--- src/rtl/rr_stream_merge_pkg.sv ---
`default_nettype none
// ============================================================================
// Module   : rr_stream_merge_pkg
// Brief    : Shared sizing helpers, defaults and data type for rr_stream_merge.
// Revision : 1.0 - initial release
// ============================================================================
package rr_stream_merge_pkg;

    localparam int DEFAULT_N     = 5;
    localparam int DEFAULT_WIDTH = 32;

    typedef logic [DEFAULT_WIDTH-1:0] data_t;

    // A single channel still needs a 1-bit select so ports never collapse to zero width.
    function automatic int sel_w(input int n);
        return (n > 1) ? $clog2(n) : 1;
    endfunction

endpackage
`default_nettype wire

--- src/rtl/commonlib_muxn.sv ---
`default_nettype none
// ============================================================================
// Module   : commonlib_muxn
// Brief    : Parameterised N:1 data mux (commonlib_muxn__N{N}__width{WIDTH} family).
// Revision : 1.0 - initial release
// ============================================================================
module commonlib_muxn
    import rr_stream_merge_pkg::*;
#(
    parameter  int N     = DEFAULT_N,
    parameter  int WIDTH = DEFAULT_WIDTH,
    localparam int SEL_W = sel_w(N)
) (
    input  logic [WIDTH-1:0] I [N-1:0],
    input  logic [SEL_W-1:0] S,
    output logic [WIDTH-1:0] O
);

    always_comb begin
        O = '0;
        for (int k = 0; k < N; k++) begin
            if (S == SEL_W'(k)) begin
                O = I[k];
            end
        end
    end

endmodule
`default_nettype wire

--- src/rtl/rr_arbiter_n.sv ---
`default_nettype none
// ============================================================================
// Module   : rr_arbiter_n
// Brief    : Combinational round-robin arbiter, search starts at ptr and wraps.
//            RR_STREAM_MERGE_LOCK_EN adds a lock that pins the grant to lock_idx.
// Revision : 1.0 - initial release
// ============================================================================
module rr_arbiter_n
    import rr_stream_merge_pkg::*;
#(
    parameter  int N     = DEFAULT_N,
    localparam int SEL_W = sel_w(N)
) (
    input  logic [N-1:0]     req,
    input  logic [SEL_W-1:0] ptr,
`ifdef RR_STREAM_MERGE_LOCK_EN
    input  logic             lock,
    input  logic [SEL_W-1:0] lock_idx,
`endif
    output logic [N-1:0]     gnt_onehot,
    output logic [SEL_W-1:0] gnt_idx,
    output logic             any_gnt
);

    always_comb begin
        int w_idx;
        w_idx      = 0;
        gnt_onehot = '0;
        gnt_idx    = '0;
        any_gnt    = 1'b0;
        for (int k = 0; k < N; k++) begin
            w_idx = int'(ptr) + k;
            if (w_idx >= N) begin
                w_idx = w_idx - N;
            end
            if (!any_gnt && req[SEL_W'(w_idx)]) begin
                any_gnt                    = 1'b1;
                gnt_idx                    = SEL_W'(w_idx);
                gnt_onehot[SEL_W'(w_idx)]  = 1'b1;
            end
        end
`ifdef RR_STREAM_MERGE_LOCK_EN
        // While a packet is in flight only its owner may be granted, even if it goes idle.
        if (lock) begin
            gnt_onehot = '0;
            gnt_idx    = lock_idx;
            any_gnt    = req[lock_idx];
            if (req[lock_idx]) begin
                gnt_onehot[lock_idx] = 1'b1;
            end
        end
`endif
    end

endmodule
`default_nettype wire

--- src/rtl/rr_stream_merge.sv ---
`default_nettype none
// ============================================================================
// Module   : rr_stream_merge
// Brief    : Round-robin N-to-1 valid/ready merger with a registered output stage.
//            Optional packet lock: define RR_STREAM_MERGE_LOCK_EN.
// Revision : 1.0 - initial release
// ============================================================================
module rr_stream_merge
    import rr_stream_merge_pkg::*;
#(
    parameter  int N     = DEFAULT_N,
    parameter  int WIDTH = DEFAULT_WIDTH,
    localparam int SEL_W = sel_w(N)
) (
    input  logic             CLK,
    input  logic             ASYNCRESETN,
    input  logic [WIDTH-1:0] I [N-1:0],
    input  logic [N-1:0]     I_valid,
`ifdef RR_STREAM_MERGE_LOCK_EN
    input  logic [N-1:0]     I_last,
    output logic             O_last,
`endif
    output logic [N-1:0]     I_ready,
    output logic [WIDTH-1:0] O,
    output logic             O_valid,
    input  logic             O_ready,
    output logic [SEL_W-1:0] S
);

    logic [SEL_W-1:0] r_ptr;
    logic [SEL_W-1:0] r_s;
    logic [WIDTH-1:0] r_o;
    logic             r_o_valid;

    logic             w_load;
    logic             w_xfer;
    logic [N-1:0]     w_gnt_onehot;
    logic [SEL_W-1:0] w_gnt_idx;
    logic             w_any_gnt;
    logic [WIDTH-1:0] w_mux_o;
    logic [SEL_W-1:0] w_ptr_next;

`ifdef RR_STREAM_MERGE_LOCK_EN
    logic             r_lock;
    logic             r_o_last;
`endif

    rr_arbiter_n #(
        .N          (N)
    ) u_arbiter (
        .req        (I_valid),
        .ptr        (r_ptr),
`ifdef RR_STREAM_MERGE_LOCK_EN
        .lock       (r_lock),
        .lock_idx   (r_s),
`endif
        .gnt_onehot (w_gnt_onehot),
        .gnt_idx    (w_gnt_idx),
        .any_gnt    (w_any_gnt)
    );

    commonlib_muxn #(
        .N     (N),
        .WIDTH (WIDTH)
    ) u_commonlib_muxn (
        .I     (I),
        .S     (w_gnt_idx),
        .O     (w_mux_o)
    );

    // Reset gates ready directly so sources see no acceptance while held in reset.
    assign w_load     = (~r_o_valid | O_ready) & ASYNCRESETN;
    assign w_xfer     = w_any_gnt & w_load;
    assign I_ready    = w_gnt_onehot & {N{w_load}};
    assign w_ptr_next = (w_gnt_idx == SEL_W'(N - 1)) ? '0 : w_gnt_idx + 1'b1;

    always_ff @(posedge CLK or negedge ASYNCRESETN) begin
        if (!ASYNCRESETN) begin
            r_ptr     <= '0;
            r_s       <= '0;
            r_o       <= '0;
            r_o_valid <= 1'b0;
`ifdef RR_STREAM_MERGE_LOCK_EN
            r_lock    <= 1'b0;
            r_o_last  <= 1'b0;
`endif
        end else if (w_xfer) begin
            r_o       <= w_mux_o;
            r_s       <= w_gnt_idx;
            r_o_valid <= 1'b1;
`ifdef RR_STREAM_MERGE_LOCK_EN
            r_o_last  <= I_last[w_gnt_idx];
            r_lock    <= ~I_last[w_gnt_idx];
            if (I_last[w_gnt_idx]) begin
                r_ptr <= w_ptr_next;
            end
`else
            r_ptr     <= w_ptr_next;
`endif
        end else if (r_o_valid && O_ready) begin
            r_o_valid <= 1'b0;
        end
    end

    assign O       = r_o;
    assign O_valid = r_o_valid;
    assign S       = r_s;
`ifdef RR_STREAM_MERGE_LOCK_EN
    assign O_last  = r_o_last;
`endif

endmodule
`default_nettype wire

--- config.mk ---
export PLATFORM = ihp-sg13g2
export DESIGN_NAME = rr_stream_merge
export DESIGN_NICKNAME = d
export VERILOG_FILES = /design/src/rtl/rr_stream_merge_pkg.sv /design/src/rtl/commonlib_muxn.sv /design/src/rtl/rr_arbiter_n.sv /design/src/rtl/rr_stream_merge.sv
export SDC_FILE = /design/constraint.sdc
export NUM_CORES = 1
export LEC_CHECK = 0
export BUFFER_PORTS_ARGS = -buffer_cell sg13g2_buf_2
export CORE_UTILIZATION = 40
export DETAILED_ROUTE_END_ITERATION = 10
export MAX_ROUTING_LAYER = Metal4
export PLACE_DENSITY = 0.72
export RECOVER_POWER = 50
export SLEW_MARGIN = 15
export SYNTH_ARGS = -nofsm -noshare
export SYNTH_HDL_FRONTEND = slang
export SYNTH_SLANG_ARGS = --single-unit
--- constraint.sdc ---
create_clock -name CLK -period 1.89 [get_ports CLK]
set_input_delay 0.0945 -clock CLK [delete_from_list [all_inputs] [get_ports CLK]]
set_output_delay 0.0945 -clock CLK [all_outputs]
set_load 0.01 [all_outputs]
After elaboration in Yosys (flattened, before gate mapping)
Cells that the tools add are included.

Bitwise logic cells: 9. Reduce and logical (&&, ||, !) cells: 16. $lt $le $gt $ge: 15. $add $sub $neg: 10. Muxes and demuxes: 53. Equality and inequality tests: 4.

Operators with widths (count): 32-bit 2-to-1 mux (5); 3-bit 2-to-1 mux (11); 3-bit by 5-bit < comparator with 1-bit output (second input constant) (5); 5-bit 2-to-1 mux (5); 1-bit 2-to-1 mux (22); 5-bit OR (4); 4-bit by 3-bit >= comparator with 1-bit output (second input constant) (4); 1-bit binary-select mux with 3-bit select (5); 1-bit demux with 3-bit select (5); 3-bit by 1-bit >= comparator with 1-bit output (second input constant) (5); 3-bit subtractor (second input constant) (5); 1-bit logical AND (10); 3-bit by 2-bit adder with 4-bit output (second input constant) (2); 3-bit by 2-bit == test with 1-bit output (second input constant) (2); 5-bit AND (1); 3-bit by 1-bit adder with 4-bit output (second input constant) (1); 3-bit by 3-bit adder with 4-bit output (second input constant) (1); 1-bit zero test (4); 3-bit by 1-bit adder with 3-bit output (second input constant) (1); 3-bit by 1-bit == test with 1-bit output (second input constant) (1); 3-bit == test (second input constant) (1); 3-bit >= comparator (second input constant) (1); 3-bit zero test (1); 1-bit AND (2); other kinds (3) (3).

Bits in registers: 39. Output and inout port bits: 41.

Depth between registers and ports, before layout
Gate-level depths: netlist of the first run.

Depth in word-level cells: 24. Depth in mapped cells: 15. Gate-level depth less buffers: 9.

By module
From an unflattened synthesis of the first run, not the netlist that was laid out.

Cell total of the unflattened synthesis: 458. Area, all modules: 7054.7 um2.

By module, submodules not included: rr_stream_merge (times used 1, cells each 98, sequential area each 1910.6 um2, area an instance 2890.3 um2); commonlib_muxn (times used 1, cells each 182, sequential area each 0.0 um2, area an instance 2393.8 um2); rr_arbiter_n (times used 1, cells each 178, sequential area each 0.0 um2, area an instance 1770.5 um2).

Worst setup path before layout of the first run
OpenSTA, ideal clock, no wires.

Path kind: register to register. Start: reg r_ptr[1]. End: reg r_o[0] (netlist: O[0]). Arrival time: 1.707 ns. Cell stages (with the launch flop): 16. Library setup time: 0.129 ns. Buffers on the path: 6. Setup slack: 0.054 ns. Period minus slack after synthesis: 1.836 ns. Path through: dfrbpq_1 > buf_16 > buf_16 > mux2_2 > nand2b_1 > and3_1 > buf_4 > o21ai_1 > nand4_1 > a221oi_1 > buf_2 > and4_1 > buf_8 > buf_16 > a22oi_1 > a22oi_1.

Longest elaborated chain between the ends: 24. Elaborated cells between the ends (all ways): 63. Those cells by class: add/sub (9); order compare (5); eq/ne (4); mux (35); bitwise (1); reduce/logical (9).

Ends and longest elaborated chain: start: declaration (line rr_stream_merge.sv:30) `logic [SEL_W-1:0] r_ptr;`; start signal: assignment (line rr_stream_merge.sv:98) `r_ptr <= w_ptr_next;`; parallel branches: the longest is 24 deep, another holds 3-bit by 1-bit adder with 4-bit output; end signal: assignment (line rr_stream_merge.sv:88) `r_o <= w_mux_o;`; end: declaration (line rr_stream_merge.sv:32) `logic [WIDTH-1:0] r_o;`.

Several ways; the timed one is not identified. The select of a mux whose other input is x is not followed. A chain may end at the register's enable or synchronous reset.

Final worst setup path of the first run
Start: reg r_ptr[1]. End: reg r_o[6] (netlist: O[6]).

The elaborated chain is that of the path after synthesis.

==> impl_metrics.env, run 1 <==
export IMPL_num_tap_cells=0
export IMPL_p_leak_nw=463
export IMPL_layout_common_cells="235 x buf_2, 104 x buf_1, 71 x a22oi_1, 40 x inv_1, 39 x a221oi_1"
export IMPL_avgRoutedWirePerCell_um=30.0
export IMPL_start_util=0.407
export IMPL_synth_compound_area_frac=0.310
export IMPL_layoutNonFillerInstCount=757
export IMPL_endpoint_kind="flop"
export IMPL_cts_hold_buf=0
export IMPL_whs_ns=0.0742
export IMPL_cts_clk_slew_worst_paths_ns=0.05
export IMPL_path_class="reg2reg"
export IMPL_overflow=0
export IMPL_cts_tree="done"
export IMPL_slowest_stage="dfrbpq_2"
export IMPL_worst_pin_slew_ns=0.239
export IMPL_grt_usage=0.155
export IMPL_synthMuxAreaShare=0.0431
export IMPL_outcome="finished with violations"
export IMPL_cts_sinks=39
export IMPL_vias_per_cell=6.30
export IMPL_boundaryPins=209
export IMPL_crit_family="buffers and inverters"
export IMPL_placed_cells=708
export IMPL_finalWirelength_um=22700
export IMPL_fin_crit_ns=2.10
export IMPL_cp_cell_sequence="buf_8, inv_8, a221oi_1, a22oi_1, buf_2, buf_8, nand4_1, nand4_1, a221oi_1, buf_2, buf_8, and2_2, buf_8, buf_16, a22oi_1, a22oi_1"
export IMPL_antenna_found_initial=0
export IMPL_seqPwrFrac=0.225
export IMPL_syn_inst=416
export IMPL_p_sw_frac=0.377
export IMPL_placed_area_um2=8610
export IMPL_synth_seq_cells=39
export IMPL_p_clk_frac=0.046
export IMPL_synthSimpleGateAreaFrac=0.151
export IMPL_die_h_um=162
export IMPL_antenna_cells=0
export IMPL_max_freq_ghz=0.476
export IMPL_r2r_setup_slack_ns=-0.21
export IMPL_syn_area_um2=6410
export IMPL_cpPeakStageDelay_ns=0.24
export IMPL_hold_viol=0
export IMPL_worstPathArrival_ns=2.19
export IMPL_ir_worst_vdd_uv=12900
export IMPL_layout_nets=926
export IMPL_clkLatencyLatePin_ns=0.23
export IMPL_syn_nets=584
export IMPL_synth_seq_area_share=0.298
export IMPL_synth_ff_type="dfrbpq_1"
export IMPL_worst_path_most_repeated_cell="buf_8"
export IMPL_critPathBufInv=8
export IMPL_gp_congestion=0.793
export IMPL_crit_path_max_fanout=6
export IMPL_yosys_warnings=1
export IMPL_p_per_area_nw_per_um2=839
export IMPL_cts_max_level=3
export IMPL_drtAntennaViolNets=0
export IMPL_first_pass_iters=5
export IMPL_required_ns=1.98
export IMPL_drive_above_1_share=0.423
export IMPL_cap_violations=0
export IMPL_p_int_mw=4.99
export IMPL_synth_comb_area_leader="compound AO/OA/AOI/OAI gates"
export IMPL_num_rows=33
export IMPL_synth_xor_area_frac=0
export IMPL_drc=0
export IMPL_hold_path_class="in2reg"
export IMPL_grt_pass1_wl_um=33300
export IMPL_drt_initial_drc_count=426
export IMPL_final_common_cell="buf_2"
export IMPL_dp_hpwl_um=18500
export IMPL_finalClockSkew_ns=0.00464
export IMPL_violations="negative setup slack"
export IMPL_clock_root_buffer="buf_4"
export IMPL_slew_headroom=0.905
export IMPL_grt_pass1_vias=4871
export IMPL_drv_fanout=0
export IMPL_cts_buffers_inserted=9
export IMPL_grt_max_degree=9
export IMPL_combinationalPowerShare=0.729
export IMPL_cts_buffer_depth=2
export IMPL_power_switching_mw=3.02
export IMPL_nFillCells=868
export IMPL_core_um2=15700
export IMPL_report_final_slew_viol_count=0
export IMPL_stdcell_area_um2=9540
export IMPL_syn_avg_cell_area_um2=15.4
export IMPL_synthToLayoutAreaGrowth_pct=49.0
export IMPL_dieArea_um2=26100
export IMPL_worstSetupStartpointType="flop"
export IMPL_die_width_um=162
export IMPL_setup_ws_ns=-0.212
export IMPL_min_period_over_period=1.11
export IMPL_route_vias_total=4767
export IMPL_final_setup_viol_count=38
export IMPL_port_buffers=207
export IMPL_rsz0062_at_grt="yes"
export IMPL_power_mw=8.01
export IMPL_synth_cell_types=40
## logic make-up (layout without fill, tap and decap cells)
kind of cell           count (synthesis)  after routing
buffers and inverters                 94            435
flip-flops                            39             39
AO/OA/AOI/OAI                        168            168
AND/OR/NAND/NOR                       99             99
other                                  1              1
multiplexers                          15             15
## power groups by stage
stage / combinational (mW) / clock (mW) / sequential, mW
floorplan: 3.37 / 0 / 1.85
global placement: 4.34 / 0 / 1.80
detailed placement: 4.48 / 0 / 1.81
CTS: 4.85 / 0.376 / 1.81
global route: 6.26 / 0.406 / 1.84
finish: 5.84 / 0.367 / 1.81
## layout make-up
cell class / count / area (um2) / share of cell area
sequential: 39 / 1920 / 0.201
timing repair buffer: 383 / 3930 / 0.412
tie: 1 / 7.26 / 0.000760
multi-input combinational: 282 / 3310 / 0.346
inverter: 42 / 245 / 0.0257
clock buffer: 9 / 131 / 0.0137
clock inverter: 1 / 5.44 / 0.000570
## cell usage after synthesis, drive strengths merged, types with 9 or more instances
library cell / n / share of area
a22oi: 71 / 0.12
buf: 52 / 0.16
inv: 42 / 0.037
a221oi: 39 / 0.088
dfrbpq: 39 / 0.30
a21o: 34 / 0.067
nand2: 19 / 0.022
mux2: 15 / 0.043
a21oi: 12 / 0.017
nor2: 12 / 0.014
o21ai: 12 / 0.017
and2: 9 / 0.013
nand4: 9 / 0.015
## metrics by stage
step           worst slack, ns  setup TNS (ns)   util
2_1_floorplan           0.0541               0      -
3_3_place_gp            -0.138           -4.04  0.546
3_5_place_dp            -0.347           -8.19  0.547
4_1_cts                 -0.111           -2.89  0.576
5_1_grt                 -0.362          -11.87  0.606
6_report                -0.212           -6.27  0.606
## worst paths after layout
check / startpoint / endpoint / cells past startpoint
max reg2reg: r_ptr[1] / O[6] / 16
min reg2reg: O[4] / O[4] / 2
min in group asynchronous: ASYNCRESETN / O[22] / 1
max: r_ptr[1] / O[6] / 16
max in group asynchronous: ASYNCRESETN / O[9] / 4
min: I[49] / O[17] / 3
## layer usage
layer	vias to the layer above	share of wire	GRT usage	wire, um
Metal4	0	0.082	0.0127	1870
Metal2	2197	0.53	0.294	12100
Metal3	284	0.39	0.157	8740
Metal5	-	0	-	0
Metal1	2286	-	-	-
## registers in the layout (all words and copies together), names as in the netlist
| register | flops |
|---|---|
| O | 32 |
| O_valid | 1 |
| r_ptr | 3 |
| S | 3 |
## worst min-delay path, stage by stage
cell and delay (ns):
buf_2 0.06, a22oi_1 0.06, a22oi_1 0.06
## timing repair
action,CTS,global route
setup buffers,28,11
cloned,0,0
pin swaps,18,53
setup endpoints to repair,43,43
resized for setup,28,53
(Power assumes the default switching activity.)
==> inputs of run 2 (changes only) <==
--- a/config.mk
+++ b/config.mk
@@ -5,11 +5,11 @@
 export SDC_FILE = /design/constraint.sdc
 export NUM_CORES = 1
 export LEC_CHECK = 0
-export BUFFER_PORTS_ARGS = -buffer_cell sg13g2_buf_2
 export CORE_UTILIZATION = 40
 export DETAILED_ROUTE_END_ITERATION = 10
+export DONT_BUFFER_PORTS = 1
 export MAX_ROUTING_LAYER = Metal4
-export PLACE_DENSITY = 0.72
+export PLACE_DENSITY = 0.56
 export RECOVER_POWER = 50
 export SLEW_MARGIN = 15
 export SYNTH_ARGS = -nofsm -noshare
==> impl_metrics.env, run 2 (synthesized netlist as in run 1, its figures left out) <==
export IMPL_outcome="finished with violations"
export IMPL_violations="negative setup slack"
export IMPL_drive_above_1_share=0.233
export IMPL_start_util=0.407
export IMPL_cts_clk_slew_worst_paths_ns=0.05
export IMPL_final_setup_viol_count=39
export IMPL_dr_wl_metal3_um=8580
export IMPL_setup_ws_ns=-0.167
export IMPL_drv_fanout=0
export IMPL_endpoint_kind="flop"
export IMPL_final_common_cell="buf_1"
export IMPL_grt_pass1_wl_um=28600
export IMPL_largest_reg_flops=32
export IMPL_antenna_cells=0
export IMPL_placed_cells=495
export IMPL_dieArea_um2=26100
export IMPL_holdCritStartpoint="I[42]"
export IMPL_die_width_um=162
export IMPL_avgRoutedWirePerCell_um=35.6
export IMPL_whs_ns=0.0212
export IMPL_dp_hpwl_um=15000
export IMPL_required_ns=1.99
export IMPL_hold_path_class="in2reg"
export IMPL_cts_tree="done"
export IMPL_vias_per_cell=7.17
export IMPL_rsz0062_at_grt="yes"
export IMPL_layoutNonFillerInstCount=557
export IMPL_num_rows=33
export IMPL_report_final_slew_viol_count=0
export IMPL_r2r_setup_slack_ns=-0.17
export IMPL_worst_pin_slew_ns=0.253
export IMPL_worstPathArrival_ns=2.15
export IMPL_overflow=0
export IMPL_grt_pass1_vias=3876
export IMPL_path_class="reg2reg"
export IMPL_cts_buffers_inserted=9
export IMPL_boundaryPins=209
export IMPL_fin_tns_setup_ns=-5.08
export IMPL_die_h_um=162
export IMPL_startpoint="r_ptr[1]"
export IMPL_worstSetupStartpointType="flop"
export IMPL_drt_initial_drc_count=300
export IMPL_r2r_start="r_ptr[1]"
export IMPL_cts_sinks=39
export IMPL_dr_wl_metal4_um=1260
export IMPL_finalClockSkew_ns=0.0114
export IMPL_gp_congestion=0.780
export IMPL_drc=0
export IMPL_drtAntennaViolNets=0
export IMPL_wl_metal2_um=9970
export IMPL_core_um2=15700
export IMPL_clkLatencyLatePin_ns=0.22
export IMPL_antenna_found_initial=0
export IMPL_layout_nets=726
export IMPL_num_tap_cells=0
export IMPL_fin_crit_ns=2.06
export IMPL_cts_buffer_depth=2
export IMPL_grt_max_degree=39
export IMPL_clock_root_buffer="buf_4"
export IMPL_cap_violations=0
export IMPL_grt_usage=0.134
export IMPL_min_period_over_period=1.09
export IMPL_cts_max_level=3
export IMPL_layout_common_cells="82 x buf_1, 71 x a22oi_1, 40 x inv_1, 39 x a221oi_1, 36 x dfrbpq_1"
export IMPL_slew_headroom=0.899
export IMPL_hold_viol=0
export IMPL_crit_path_max_fanout=8
export IMPL_route_vias_total=3996
export IMPL_first_pass_iters=4
export IMPL_finalWirelength_um=19800
export IMPL_max_freq_ghz=0.486
export IMPL_synthToLayoutAreaGrowth_pct=25.8
export IMPL_port_buffers=0
-- run 2: metrics by stage --
| stage | worst slack, ns | utilization | area (um2) |
|---|---|---|---|
| finish | -0.167 | 0.512 | 8060 |
| global route | -0.304 | 0.512 | 8060 |
| CTS | -0.137 | 0.486 | 7650 |
| detailed placement | -0.300 | 0.435 | 6860 |
| global placement | -0.169 | 0.435 | 6850 |
| floorplan | 0.0541 | - | 6410 |
-- run 2: repair_timing --
| item | in CTS | in global routing |
|---|---|---|
| hold endpoints to repair | 49 | 2 |
| hold buffers | 13 | 2 |
| cloned | 0 | 0 |
| setup buffers | 20 | 10 |
| pin swaps | 30 | 52 |
| setup endpoints to repair | 40 | 43 |
| resized for setup | 46 | 23 |
-- run 2: final timing paths --
kind,endpoint,depth (start not counted)
worst min-delay path,O[10],2
max in group asynchronous,O[20],4
min in group asynchronous,O[31],1
worst min register to register,O[13],2
worst max register to register,O[22],14
worst max-delay path,O[22],14
-- run 2: cell type report --
class,instances,area (um2)
clock inverters,1,5.44
multi-input cells,282,3310
repair buffers,183,2450
inverters,42,238
flip-flops and latches,39,1920
clock buffers,9,131
tie cells,1,7.26
fillers,929,7690
-- run 2: metal layers --
metal | up-vias | track usage | share of wire
Metal4 | 0 | 0.00174 | 0.063
Metal5 | - | - | 0
Metal3 | 201 | 0.149 | 0.43
Metal1 | 1896 | - | -
Metal2 | 1899 | 0.246 | 0.50
-- run 2: worst max-delay path, stage by stage, from the launching register on --
cell and delay, ns:
dfrbpq_2 0.24, mux2_1 0.18, a221oi_1 0.24, buf_2 0.15, nor3_1 0.05, nor3_2 0.17
nand4_1 0.18, nand4_1 0.08, buf_2 0.11, nor2_2 0.06, buf_8 0.09, buf_16 0.07
buf_16 0.07, a221oi_1 0.16, a22oi_1 0.08
Power of run 2 is not shown: default switching activity piles up to over one toggle a cycle in this logic, so the estimate is an artifact.
